[src/rtl/jump_resolve_unit.sv]
// rtl/jump_resolve_unit.sv - decode-stage jr/jalr/beq/bne resolver with forwarding, hazard FSM and redirect handshake (optional counters: JRU_PERF_EN)
module jump_resolve_unit #(
  parameter int DATA_W = 32,
  parameter int REG_W  = 5,
  parameter int CNT_W  = 32
) (
  input  logic              clk,
  input  logic              reset,
  input  logic [31:0]       instr_d,
  input  logic              valid_d,
  input  logic [DATA_W-1:0] pc_d,
  input  logic [DATA_W-1:0] rdata1,
  input  logic [DATA_W-1:0] rdata2,
  input  logic              regwrite_e,
  input  logic [REG_W-1:0]  rd_e,
  input  logic              regwrite_m,
  input  logic              memtoreg_m,
  input  logic [REG_W-1:0]  rd_m,
  input  logic [DATA_W-1:0] aluresult_m,
  input  logic              regwrite_w,
  input  logic [REG_W-1:0]  rd_w,
  input  logic [DATA_W-1:0] wdata_w,
  input  logic              redirect_ack,
  output logic              stall_d,
  output logic              redirect_valid,
  output logic [DATA_W-1:0] redirect_pc,
  output logic              is_link,
  output logic [CNT_W-1:0]  redirect_cnt,
  output logic [CNT_W-1:0]  stall_cnt
);

  typedef enum logic [1:0] {IDLE, WAIT, PEND} state_t;

  state_t state, state_next;

  logic [5:0]        op, funct;
  logic [REG_W-1:0]  rs, rt;
  logic [15:0]       imm;
  logic              is_jr, is_jalr, is_beq, is_bne, ctl;
  logic              hz_rs, hz_rt, hz, taken, load_pc;
  logic [DATA_W-1:0] op_rs, op_rt, br_off, target;
  logic [4:0]        unused_shamt;

  assign op           = instr_d[31:26];
  assign funct        = instr_d[5:0];
  assign rs           = REG_W'(instr_d[25:21]);
  assign rt           = REG_W'(instr_d[20:16]);
  assign imm          = instr_d[15:0];
  assign unused_shamt = instr_d[10:6];

  assign is_jr   = (op == 6'h00) && (funct == 6'h08);
  assign is_jalr = (op == 6'h00) && (funct == 6'h09);
  assign is_beq  = (op == 6'h04);
  assign is_bne  = (op == 6'h05);
  assign ctl     = valid_d && (is_jr || is_jalr || is_beq || is_bne);
  assign is_link = valid_d && is_jalr;

  // Forward one source: $0 first, then E hazard, M load hazard, M ALU, W, regfile.
  function automatic logic [DATA_W:0] fwd(input logic [REG_W-1:0] src,
                                          input logic [DATA_W-1:0] rf);
    if (src == '0)                                   fwd = '0;
    else if (regwrite_e && rd_e == src)              fwd = {1'b1, {DATA_W{1'b0}}};
    else if (regwrite_m && memtoreg_m && rd_m == src) fwd = {1'b1, {DATA_W{1'b0}}};
    else if (regwrite_m && rd_m == src)              fwd = {1'b0, aluresult_m};
    else if (regwrite_w && rd_w == src)              fwd = {1'b0, wdata_w};
    else                                             fwd = {1'b0, rf};
  endfunction

  // Operand selection, hazard, target and taken evaluation for the instruction in D.
  always_comb begin
    {hz_rs, op_rs} = fwd(rs, rdata1);
    {hz_rt, op_rt} = fwd(rt, rdata2);
    hz     = hz_rs || ((is_beq || is_bne) && hz_rt);
    br_off = {{(DATA_W-18){imm[15]}}, imm, 2'b00};
    target = (is_jr || is_jalr) ? op_rs : (pc_d + DATA_W'(4) + br_off);
    taken  = is_jr || is_jalr || (is_beq && (op_rs == op_rt)) || (is_bne && (op_rs != op_rt));
  end

  // Next-state and stall decisions; WAIT re-resolves exactly like IDLE once the hazard clears.
  always_comb begin
    state_next = state;
    stall_d    = 1'b0;
    load_pc    = 1'b0;
    case (state)
      IDLE, WAIT: begin
        if (ctl && hz) begin
          stall_d    = 1'b1;
          state_next = WAIT;
        end else if (ctl && taken) begin
          load_pc    = 1'b1;
          state_next = PEND;
        end else begin
          state_next = IDLE;
        end
      end
      PEND: begin
        stall_d = ctl;
        if (redirect_ack) state_next = IDLE;
      end
      default: state_next = IDLE;
    endcase
  end

  // State register and the redirect target, held stable while pending.
  always_ff @(posedge clk or posedge reset) begin
    if (reset) begin
      state       <= IDLE;
      redirect_pc <= '0;
    end else begin
      state <= state_next;
      if (load_pc) redirect_pc <= target;
    end
  end

  assign redirect_valid = (state == PEND);

`ifdef JRU_PERF_EN
  // Redirect and stall-cycle counters, free-running and wrapping.
  always_ff @(posedge clk or posedge reset) begin
    if (reset) begin
      redirect_cnt <= '0;
      stall_cnt    <= '0;
    end else begin
      if (load_pc) redirect_cnt <= redirect_cnt + CNT_W'(1);
      if (stall_d) stall_cnt    <= stall_cnt + CNT_W'(1);
    end
  end
`else
  assign redirect_cnt = '0;
  assign stall_cnt    = '0;
`endif

endmodule

[config.mk]
export PLATFORM = ihp-sg13g2
export DESIGN_NAME = jump_resolve_unit
export DESIGN_NICKNAME = d
export VERILOG_FILES = /design/src/rtl/jump_resolve_unit.sv
export SDC_FILE = /design/constraint.sdc
export NUM_CORES = 1
export LEC_CHECK = 0
export BUFFER_PORTS_ARGS = -buffer_cell sg13g2_buf_2
export CORE_MARGIN = 30
export CORE_UTILIZATION = 50
export DETAILED_ROUTE_END_ITERATION = 6
export GPL_TIMING_DRIVEN = 0
export PLACE_DENSITY = 0.81
export SYNTH_ARGS = -nofsm -noshare
export SYNTH_HDL_FRONTEND = slang
export SYNTH_SLANG_ARGS = --single-unit
export TNS_END_PERCENT = 1
[constraint.sdc]
create_clock -name clk -period 3.2 [get_ports clk]
set_input_delay 0.32 -clock clk [delete_from_list [all_inputs] [get_ports clk]]
set_output_delay 0.32 -clock clk [all_outputs]
set_load 0.01 [all_outputs]
==> results of run 1 <==
==> worst max path at each step <==
stage,start,to,slack [ns]
3_5_place_dp,rd_w[0],redirect_pc[22],-0.26
3_3_place_gp,rd_w[0],redirect_pc[30],0.28
4_1_cts,instr_d[21],redirect_pc[22],0.01
5_1_grt,instr_d[17],redirect_pc[22],-0.01
2_1_floorplan,instr_d[22],redirect_pc[0],0.82
6_report,rd_w[0],redirect_pc[22],0.12
==> per-layer routing <==
metal / track usage (%) / vias to the layer above / wire length, um
Metal5: 0.0580 / - / 180
Metal4: 1.01 / 18 / 4280
Metal3: 20.8 / 624 / 21500
Metal2: 29.9 / 4151 / 21700
Metal1: - / 4437 / -
==> state kept, by name (all words and copies together) (netlist names) <==
name and cells:
redirect_pc 32, state 2
==> repair_timing <==
action | in CTS | in global routing
setup endpoints to repair | 24 | 24
resized for setup | 1 | 13
hold endpoints to repair | 0 | 0
pin swaps | 2 | 12
setup buffers | 2 | 9
==> power breakdown <==
group	switching, W	total [W]	internal [W]
registers	0.0000238	0.000690	0.000666
logic	0.000443	0.000798	0.000354
clock network	0.000137	0.000349	0.000212
==> placed cells by master (no fill, tap or decap), drive strengths merged <==
master | Yosys | final
xnor2 | 71 | 71
and2 | 15 | 15
dfrbpq | 34 | 34
buf | 158 | 482
or4 | 4 | 4
or3 | 18 | 18
nor2b | 7 | 7
a21o | 25 | 25
a21oi | 56 | 56
nand2 | 92 | 92
nand2b | 10 | 10
nor3 | 41 | 41
nor4 | 18 | 18
nand3 | 27 | 27
and4 | 10 | 10
nand4 | 20 | 20
tielo | 1 | 64
inv | 42 | 48
a221oi | 18 | 18
and3 | 33 | 33
mux2 | 53 | 53
or2 | 5 | 5
xor2 | 22 | 22
nor2 | 70 | 70
a22oi | 79 | 79
o21ai | 124 | 124
nand3b | 2 | 2
==> cells by family (layout without fill, tap and decap cells) <==
kind of cell    Yosys count  in the layout  synth area share [%]
mux                      53             53                  7.77
xor+xnor                 93             93                  10.9
simple gates            372            372                  28.0
flops                    34             34                  13.5
buf+inv                 200            530                  14.9
compound gates          302            302                  24.9
other cells               1             64                0.0586
==> area by class of cell <==
cell class,instances,share of cell area [%]
Clock buffer,9,1.34
Sequential cell,34,10.5
Multi-Input combinational cell,820,56.0
Timing Repair Buffer,315,17.3
Tie cell,64,2.94
Clock inverter,6,0.206
Buffer,158,10.2
Inverter,42,1.44
==> per-stage QoR <==
step	TNS [ns]	hold WS, ns	std cells
after detailed placement	-5.60	0.310	1422
after global routing	-0.0315	0.279	1448
after CTS	0	0.276	1439
final	0	0.285	1448
after floorplan	0	0.303	1118
after global placement	0	0.308	1352
==> run metrics, run 1 <==
Worst-Skew Late Latency=0.18 ns; achievable clock frequency=324 MHz; clk slew on worst S/H paths=0.03 ns; Critical path buffers and inverters=8; Slew headroom=84.9%; status=finished, final reports clean; hold path cells=2; Worst Skew=just over 0.004 ns; Levels on crit path=20; CTS Buf Count=9; Post-Layout Inst Area=roughly 16000 um^2; Cells after Synth=roughly 1100; initial antenna violation count=0; FF/Latch Area=1670 um^2; DP Wirelength=41800 um; drt total wl=47700 um; Synth warnings=1; Avg WL per Cell=32.9 um; CTS max path bufs=2; antenna cells=0; IO buf count=234; Pre-Repair DR Iteration Count=5; worst-path cell chain=buf_2 > xnor2_1 > buf_8 > buf_2 > nand2_2 > buf_8 > buf_2 > o21ai_1 > a22oi_1 > or3_1 > nor4_1 > a221oi_1 > nor4_2 > nand4_1 > mux2_1 > nand3_1 > buf_8 > buf_16 > buf_2 > mux2_1; largest net degree at the start of global routing=9; FF-to-FF End=redirect_pc[22]; most instantiated library cell after synthesis=o21ai_1; Worst Hold Class=in2reg; CP arrival=3.14 ns; Yosys cell types=35; full die area=approximately 47000 um^2; vias in the first global route=8860; static leakage=approximately 620 nW; I/O pin total=314; Critical R2R Launch=state[1]; main area contributors after synthesis=dfrbpq_1 (13%), o21ai_1 (9.1%), xnor2_1 (8.3%); most frequent CP cell=buf_2; first-pass GRT wire length=67000 um; mapped cell area=between 10000 and 15000 um^2; Die Span Y=217 um; total power=0.00184 W; Top FF cell, synth=dfrbpq_1; MaxCap Viol Count=0; Placed Instance Area=roughly 15000 um^2; final worst path period need=3.08 ns; fill cell count=1397; post-synth top area cell=dfrbpq_1; Final WS setup=0.117 ns; Critical-path top delay cell=nand4_1; H-Tree Depth=3; # DRC=0; CTS root buf=buf_8; Final GP Congestion=slightly above 0.6; syn_area_per_cell=11.7 um^2; Yosys reg bits=34; via count=9230; Reg2Reg Depth=6; Synth top area share=13.5%; initial drt markers=856; max-slew violations=0; Starting Density=50.9%; min-delay src=redirect_ack; remaining antenna violation count=0; Final #Nets=1659; CP max stage delay=0.21 ns; worst reg-to-reg setup slack=2.16 ns; power density over the cells=around 120 nW/um^2; pre-CTS WS=-0.264 ns; CTS Sinks=34; CTS tree=done; Die X=approximately 220 um; final hold viol count=0; Post-synth top cells=o21ai_1 (124), buf_1 (100), nand2_1 (88), a22oi_1 (79), xnor2_1 (71); grt total ovfl=0; CP Capture Type=flip-flop; max-fanout violation count=0; core box area=24300 um^2; Critical Path RT=~3.3 ns; Total GRT Usage=around 13%; Final Cycle Share=96.4%; crit path max fanout=8; Tap Count=0; actual slew at the worst max-slew pin=0.379 ns; post-synthesis sequential area ratio=13.5%; Multi-input gate area=8860 um^2; layout cell share with drive strength beyond 1=between 20% and 30%; Hold EP=state[1]; peak supply drop=2.16 mV; Row Count=41; CP top delay family=buffers and inverters; Setup CP Type=in2reg; Core Util, Final=65.0%; synth-to-layout area growth=27.8%; CP Launch Type=input pin; routed vias/inst=approximately 6.4; Final setup viols=0; hold_buf cts=0
No activity file was read; power rests on OpenSTA's default activity.
==> inputs of run 2 (changes only) <==
--- a/config.mk
+++ b/config.mk
@@ -6,7 +6,6 @@
 export NUM_CORES = 1
 export LEC_CHECK = 0
 export BUFFER_PORTS_ARGS = -buffer_cell sg13g2_buf_2
-export CORE_MARGIN = 30
 export CORE_UTILIZATION = 50
 export DETAILED_ROUTE_END_ITERATION = 6
 export GPL_TIMING_DRIVEN = 0
==> run 2 against run 1 <==
Net effect: critical endpoint is now redirect_pc[23]; maximum frequency decreased by 1.1%; die area fell by 22%; highest routed layer unchanged; via count decreased by 1.1%; register-to-register slack improved by 0.04 ns; largest cell class unchanged; combinational power shrank 0.5%; global-route usage up 2.2 points; final cell count barely moved; critical path depth up 2; sequential cell count unchanged; first-iteration DRC count rose by 4.1%; sequential power is essentially flat.
==> run metrics, run 2 (synthesized netlist as in run 1, its figures left out) <==
status=finished, final reports clean; synth-to-layout area growth=27.9%; IO buf count=234; Die Span Y=192 um; max-fanout violation count=0; Setup CP Type=in2reg; Pre-Repair DR Iteration Count=5; Largest regs=redirect_pc: 32 flops, state: 2 flops; largest net degree at the start of global routing=9; Final GP Congestion=0.603; wire length on Metal3=19900 um; grt total ovfl=0; via count=about 9100; final hold viol count=0; DP Wirelength=37400 um; min-delay src=redirect_ack; CTS root buf=buf_8; antenna cells=0; peak supply drop=3.22 mV; CTS max path bufs=2; I/O pin total=between 300 and 400; Starting Density=50.9%; Row Count=just over 40; static leakage=620 nW; Final #Nets=approximately 1700; worst reg-to-reg setup slack=2.20 ns; clk slew on worst S/H paths=0.03 ns; Worst-Skew Late Latency=~0.17 ns; Slew headroom=84.5%; full die area=between 30000 and 40000 um^2; vias in the first global route=8980; hold path cells=2; # DRC=0; commonest non-fill, non-tap cell in the layout=buf_2; initial antenna violation count=0; Reg2Reg Depth=6; Tap Count=0; Final Cycle Share=between 90% and 100%; Metal2 wire length=a little under 20000 um; fill cell count=roughly 1400; Critical R2R Launch=state[1]; Die X=about 190 um; Critical Path RT=~3.3 ns; Total GRT Usage=14.9%; CTS tree=done; max FFs per register=32; FF-to-FF End=redirect_pc[23]; final worst path period need=3.12 ns; Worst Skew=0.00176 ns; actual slew at the worst max-slew pin=0.388 ns; Core Util, Final=65.1%; CP Capture Type=flip-flop; Avg WL per Cell=around 30 um; Top reg by flops=redirect_pc; CP arrival=3.17 ns; initial drt markers=slightly below 900; MaxCap Viol Count=0; achievable clock frequency=321 MHz; total power=0.00183 W; core box area=24300 um^2; layout cell share with drive strength beyond 1=between 20% and 30%; drt total wl=43200 um; max-slew violations=0; CTS Buf Count=9; H-Tree Depth=3; Worst Hold Class=in2reg; crit path max fanout=8; hold_buf cts=0; power density over the cells=116 nW/um^2; routed vias/inst=about 6.3; remaining antenna violation count=0; CTS Sinks=34; CP Launch Type=input pin; Hold EP=state[1]; Final setup viols=0; commonest cells after routing, fill and taps aside=buf_2 (274), buf_1 (169), o21ai_1 (124), nand2_1 (88), a22oi_1 (79); Metal4 wire len=between 3000 and 4000 um; first-pass GRT wire length=62100 um
## run 2: cell count changes in the layout (fill, tap and decap cells not counted)
cell | previous run | this run
buf_4 | 13 | 15
buf_2 | 276 | 274
buf_1 | 168 | 169
## run 2: repair_timing
item | CTS | global route
gates resized for setup | 2 | 12
setup buffers | 5 | 7
pin swaps | 3 | 7
setup endpoints to repair | 24 | 24
hold endpoints to repair | 0 | 0
## run 2: metrics by stage
stage	cell area, um^2	std cells	setup slack (ns)	hold WS, ns	setup TNS [ns]
global placement	15000	1352	0.386	0.309	0
CTS	15800	1442	0.00944	0.275	0
floorplan	12800	1118	0.820	0.303	0
global route	15800	1449	-0.0186	0.280	-0.0468
detailed placement	15500	1422	-0.320	0.309	-7.60
finish	15800	1449	0.0815	0.286	0
## run 2: worst max-delay path by stage
stage	from	to	slack, ns	cells after the start
floorplan	instr_d[22]	redirect_pc[0]	0.82	17
global placement	rd_w[0]	redirect_pc[25]	0.39	16
detailed placement	rd_w[0]	redirect_pc[29]	-0.32	19
CTS	instr_d[17]	redirect_pc[15]	0.009	23
global route	instr_d[18]	redirect_pc[23]	-0.02	23
finish	instr_d[18]	redirect_pc[23]	0.08	22
## run 2: layout make-up
type / instances / area (um^2) / area share [%]
buffer: 158 / 1620 / 10.2
inverter: 42 / 229 / 1.44
tie: 64 / 464 / 2.93
timing repair buffer: 316 / 2750 / 17.4
clock buffer: 9 / 212 / 1.34
multi-input combinational: 820 / 8860 / 56.0
clock inverter: 6 / 32.7 / 0.206
sequential: 34 / 1670 / 10.5
## run 2: critical path, stage by stage
cell	delay, ns
buf_2	0.09
xnor2_1	0.12
nand3_1	0.11
buf_2	0.10
buf_2	0.13
nor2_1	0.08
buf_2	0.10
buf_2	0.14
buf_4	0.13
buf_2	0.14
a22oi_1	0.15
buf_1	0.11
xnor2_1	0.08
nand4_1	0.14
a221oi_1	0.24
nand4_1	0.20
mux2_1	0.18
nand3_1	0.11
buf_8	0.14
buf_16	0.08
buf_2	0.13
mux2_1	0.16
## run 2: power breakdown
part | internal [W] | switching, W
Clock | 0.000212 | 0.000137
Combinational | 0.000355 | 0.000439
Sequential | 0.000666 | 0.0000213
## run 2: metal layers
layer	GRT usage (%)	up-vias	share of wire [%]
Metal3	25.2	564	46
Metal4	1.16	22	8.6
Metal1	-	4439	-
Metal5	0.0192	-	0.40
Metal2	34.1	4103	45
==> inputs of run 3 (changes only) <==
--- a/config.mk
+++ b/config.mk
@@ -6,6 +6,7 @@
 export NUM_CORES = 1
 export LEC_CHECK = 0
 export BUFFER_PORTS_ARGS = -buffer_cell sg13g2_buf_2
+export CORE_MARGIN = 24
 export CORE_UTILIZATION = 50
 export DETAILED_ROUTE_END_ITERATION = 6
 export GPL_TIMING_DRIVEN = 0
==> run 3 against run 2 <==
Net effect: non-clock buffer count shrank 3; critical path depth did not move; clock skew up 0.0019 ns; clock-buffer cell count is the same; sequential power barely moved; design area fell by 0.11%; largest power group unchanged; power fell by 0.13%; sequential share of layout area barely moved; worst setup slack gained 0.025 ns; sequential cell count is the same; wire length increased by 6.9%; clock power shrank 3%.
==> run metrics, run 3 (synthesized netlist as in run 1, its figures left out) <==
Avg WL per Cell=about 32 um; Internal Pwr Total=between 0.001 and 0.0015 W; final hold viol count=0; via count=roughly 9200; clk slew on worst S/H paths=~0.030 ns; Die X=205 um; Largest regs=redirect_pc: 32 flops, state: 2 flops; Placed Instance Area=15500 um^2; I/O pin total=314; Reg2Reg Depth=6; Worst Skew=0.00362 ns; commonest non-fill, non-tap cell in the layout=buf_2; vias in the first global route=8836; hold_buf cts=0; CP top delay family=buffers and inverters; Critical-path top delay cell=nand4_1; CTS Sinks=34; Post-Layout Inst Area=15800 um^2; Clock Power Share=18.6%; Total GRT Usage=about 14%; DP Wirelength=40100 um; power density over the cells=116 nW/um^2; pre-CTS WS=-0.312 ns; CTS max path bufs=2; Pre-Repair DR Iteration Count=5; switch share=around 33%; Starting Density=52.2%; sequential share of power=37.7%; worst-path cell chain=buf_2 > xnor2_1 > nand3_1 > buf_2 > buf_2 > nor2_1 > buf_2 > buf_4 > buf_4 > buf_4 > a21oi_2 > a22oi_1 > and4_1 > a221oi_1 > nor4_2 > nand4_1 > mux2_1 > nand3_1 > buf_8 > buf_16 > buf_2 > mux2_1; status=finished, final reports clean; Critical Path RT=around 3.3 ns; max FFs per register=32; FF-to-FF End=redirect_pc[14]; CTS Buf Count=9; wire length on Metal3=21200 um; commonest cells after routing, fill and taps aside=buf_2 (274), buf_1 (167), o21ai_1 (124), nand2_1 (88), a22oi_1 (79); achievable clock frequency=323 MHz; Critical path buffers and inverters=10; max-slew violations=0; peak supply drop=3.06 mV; Metal2 wire length=roughly 21000 um; layout cell share with drive strength beyond 1=22.5%; Hold EP=state[1]; CP arrival=about 3.1 ns; max-fanout violation count=0; synth-to-layout area growth=27.8%; routed vias/inst=about 6.3; worst reg-to-reg setup slack=2.17 ns; CTS tree=done; antenna cells=0; Logic pwr share=a little over two fifths; Critical R2R Launch=state[1]; Row Count=40; Slew headroom=83.7%; P_sw=just under 0.0006 W; largest net degree at the start of global routing=9; Final GP Congestion=slightly above 0.6; actual slew at the worst max-slew pin=0.408 ns; initial drt markers=638; static leakage=around 580 nW; H-Tree Depth=3; Worst Hold Class=in2reg; CP Capture Type=flip-flop; min-delay src=redirect_ack; initial antenna violation count=0; Final setup viols=0; final worst path period need=just over 3 ns; crit path max fanout=8; CTS root buf=buf_8; Worst-Skew Late Latency=roughly 0.17 ns; core box area=23700 um^2; grt total ovfl=0; Metal4 wire len=3490 um; Final Cycle Share=approximately 97%; full die area=42200 um^2; Setup CP Type=in2reg; Top reg by flops=redirect_pc; MaxCap Viol Count=0; # DRC=0; remaining antenna violation count=0; Die Span Y=205 um; most frequent CP cell=buf_2; hold path cells=2; IO buf count=234; fill cell count=1320; drt total wl=46200 um; CP max stage delay=0.23 ns; first-pass GRT wire length=65200 um; Tap Count=0; Final #Nets=1657; CP Launch Type=input pin; Final WS setup=0.106 ns
[run 3: cell count changes in the layout (fill, tap and decap cells not counted)]
cell and delta:
nor4_1 -1, buf_1 -2, buf_4 -1, nor4_2 +1
[run 3: worst max path at each step]
stage                 from  cells past startpoint              end  slack (ns)
6_report       instr_d[17]                     22  redirect_pc[14]        0.11
5_1_grt            rd_w[0]                     20  redirect_pc[14]      -0.005
3_3_place_gp       rd_w[0]                     16  redirect_pc[23]        0.38
2_1_floorplan  instr_d[22]                     17   redirect_pc[0]        0.82
4_1_cts        instr_d[25]                     19  redirect_pc[14]      0.0008
3_5_place_dp   instr_d[17]                     21  redirect_pc[14]       -0.31
[run 3: layer usage]
metal | vias up | global-route usage [%] | share of wire, %
Metal3 | 507 | 23.0 | 46
Metal4 | 29 | 0.764 | 7.5
Metal1 | 4429 | - | -
Metal2 | 4207 | 32.3 | 46
Metal5 | - | 0.116 | 0.57
[run 3: cell type report]
| class | instances | area [um^2] | area share [%] |
|---|---|---|---|
| tie cells | 64 | 464 | 2.94 |
| plain buffers | 158 | 1610 | 10.2 |
| clock buffers | 9 | 212 | 1.34 |
| multi-input cells | 820 | 8870 | 56.1 |
| clock inverters | 6 | 32.7 | 0.206 |
| inverters | 42 | 229 | 1.44 |
| flip-flops and latches | 34 | 1670 | 10.5 |
| repair buffers | 313 | 2730 | 17.2 |
[run 3: power by group through the flow]
stage | clock network, W | registers (W) | logic (W)
6_report | 0.000340 | 0.000690 | 0.000799
5_1_grt | 0.000356 | 0.000695 | 0.000857
4_1_cts | 0.000340 | 0.000690 | 0.000768
3_5_place_dp | 0 | 0.000693 | 0.000764
3_3_place_gp | 0 | 0.000692 | 0.000728
2_1_floorplan | 0 | 0.000703 | 0.000448
[run 3: worst reg2reg max path, stage delays in order (launching register included)]
cell and delay [ns]:
dfrbpq_1 0.17, nor2_1 0.08, nand3_1 0.14, buf_8 0.14, buf_16 0.08, buf_2 0.14
mux2_1 0.17
[run 3: through the flow]
| stage | setup TNS [ns] | cells | hold WS [ns] | power, W | utilization, % |
|---|---|---|---|---|---|
| 2_1_floorplan | 0 | 1118 | 0.303 | 0.00115 | - |
| 5_1_grt | -0.00749 | 1446 | 0.290 | 0.00191 | 66.7 |
| 3_3_place_gp | 0 | 1352 | 0.308 | 0.00142 | 63.0 |
| 4_1_cts | 0 | 1437 | 0.290 | 0.00180 | 66.2 |
| 3_5_place_dp | -7.43 | 1422 | 0.310 | 0.00146 | 65.2 |
| 6_report | 0 | 1446 | 0.296 | 0.00183 | 66.7 |
[run 3: what timing repair did]
action	4_1_cts	5_1_grt
gates resized for setup	2	13
endpoints found under the setup margin	24	29
cloned	0	0
pin swaps	2	8
setup buffers	0	9
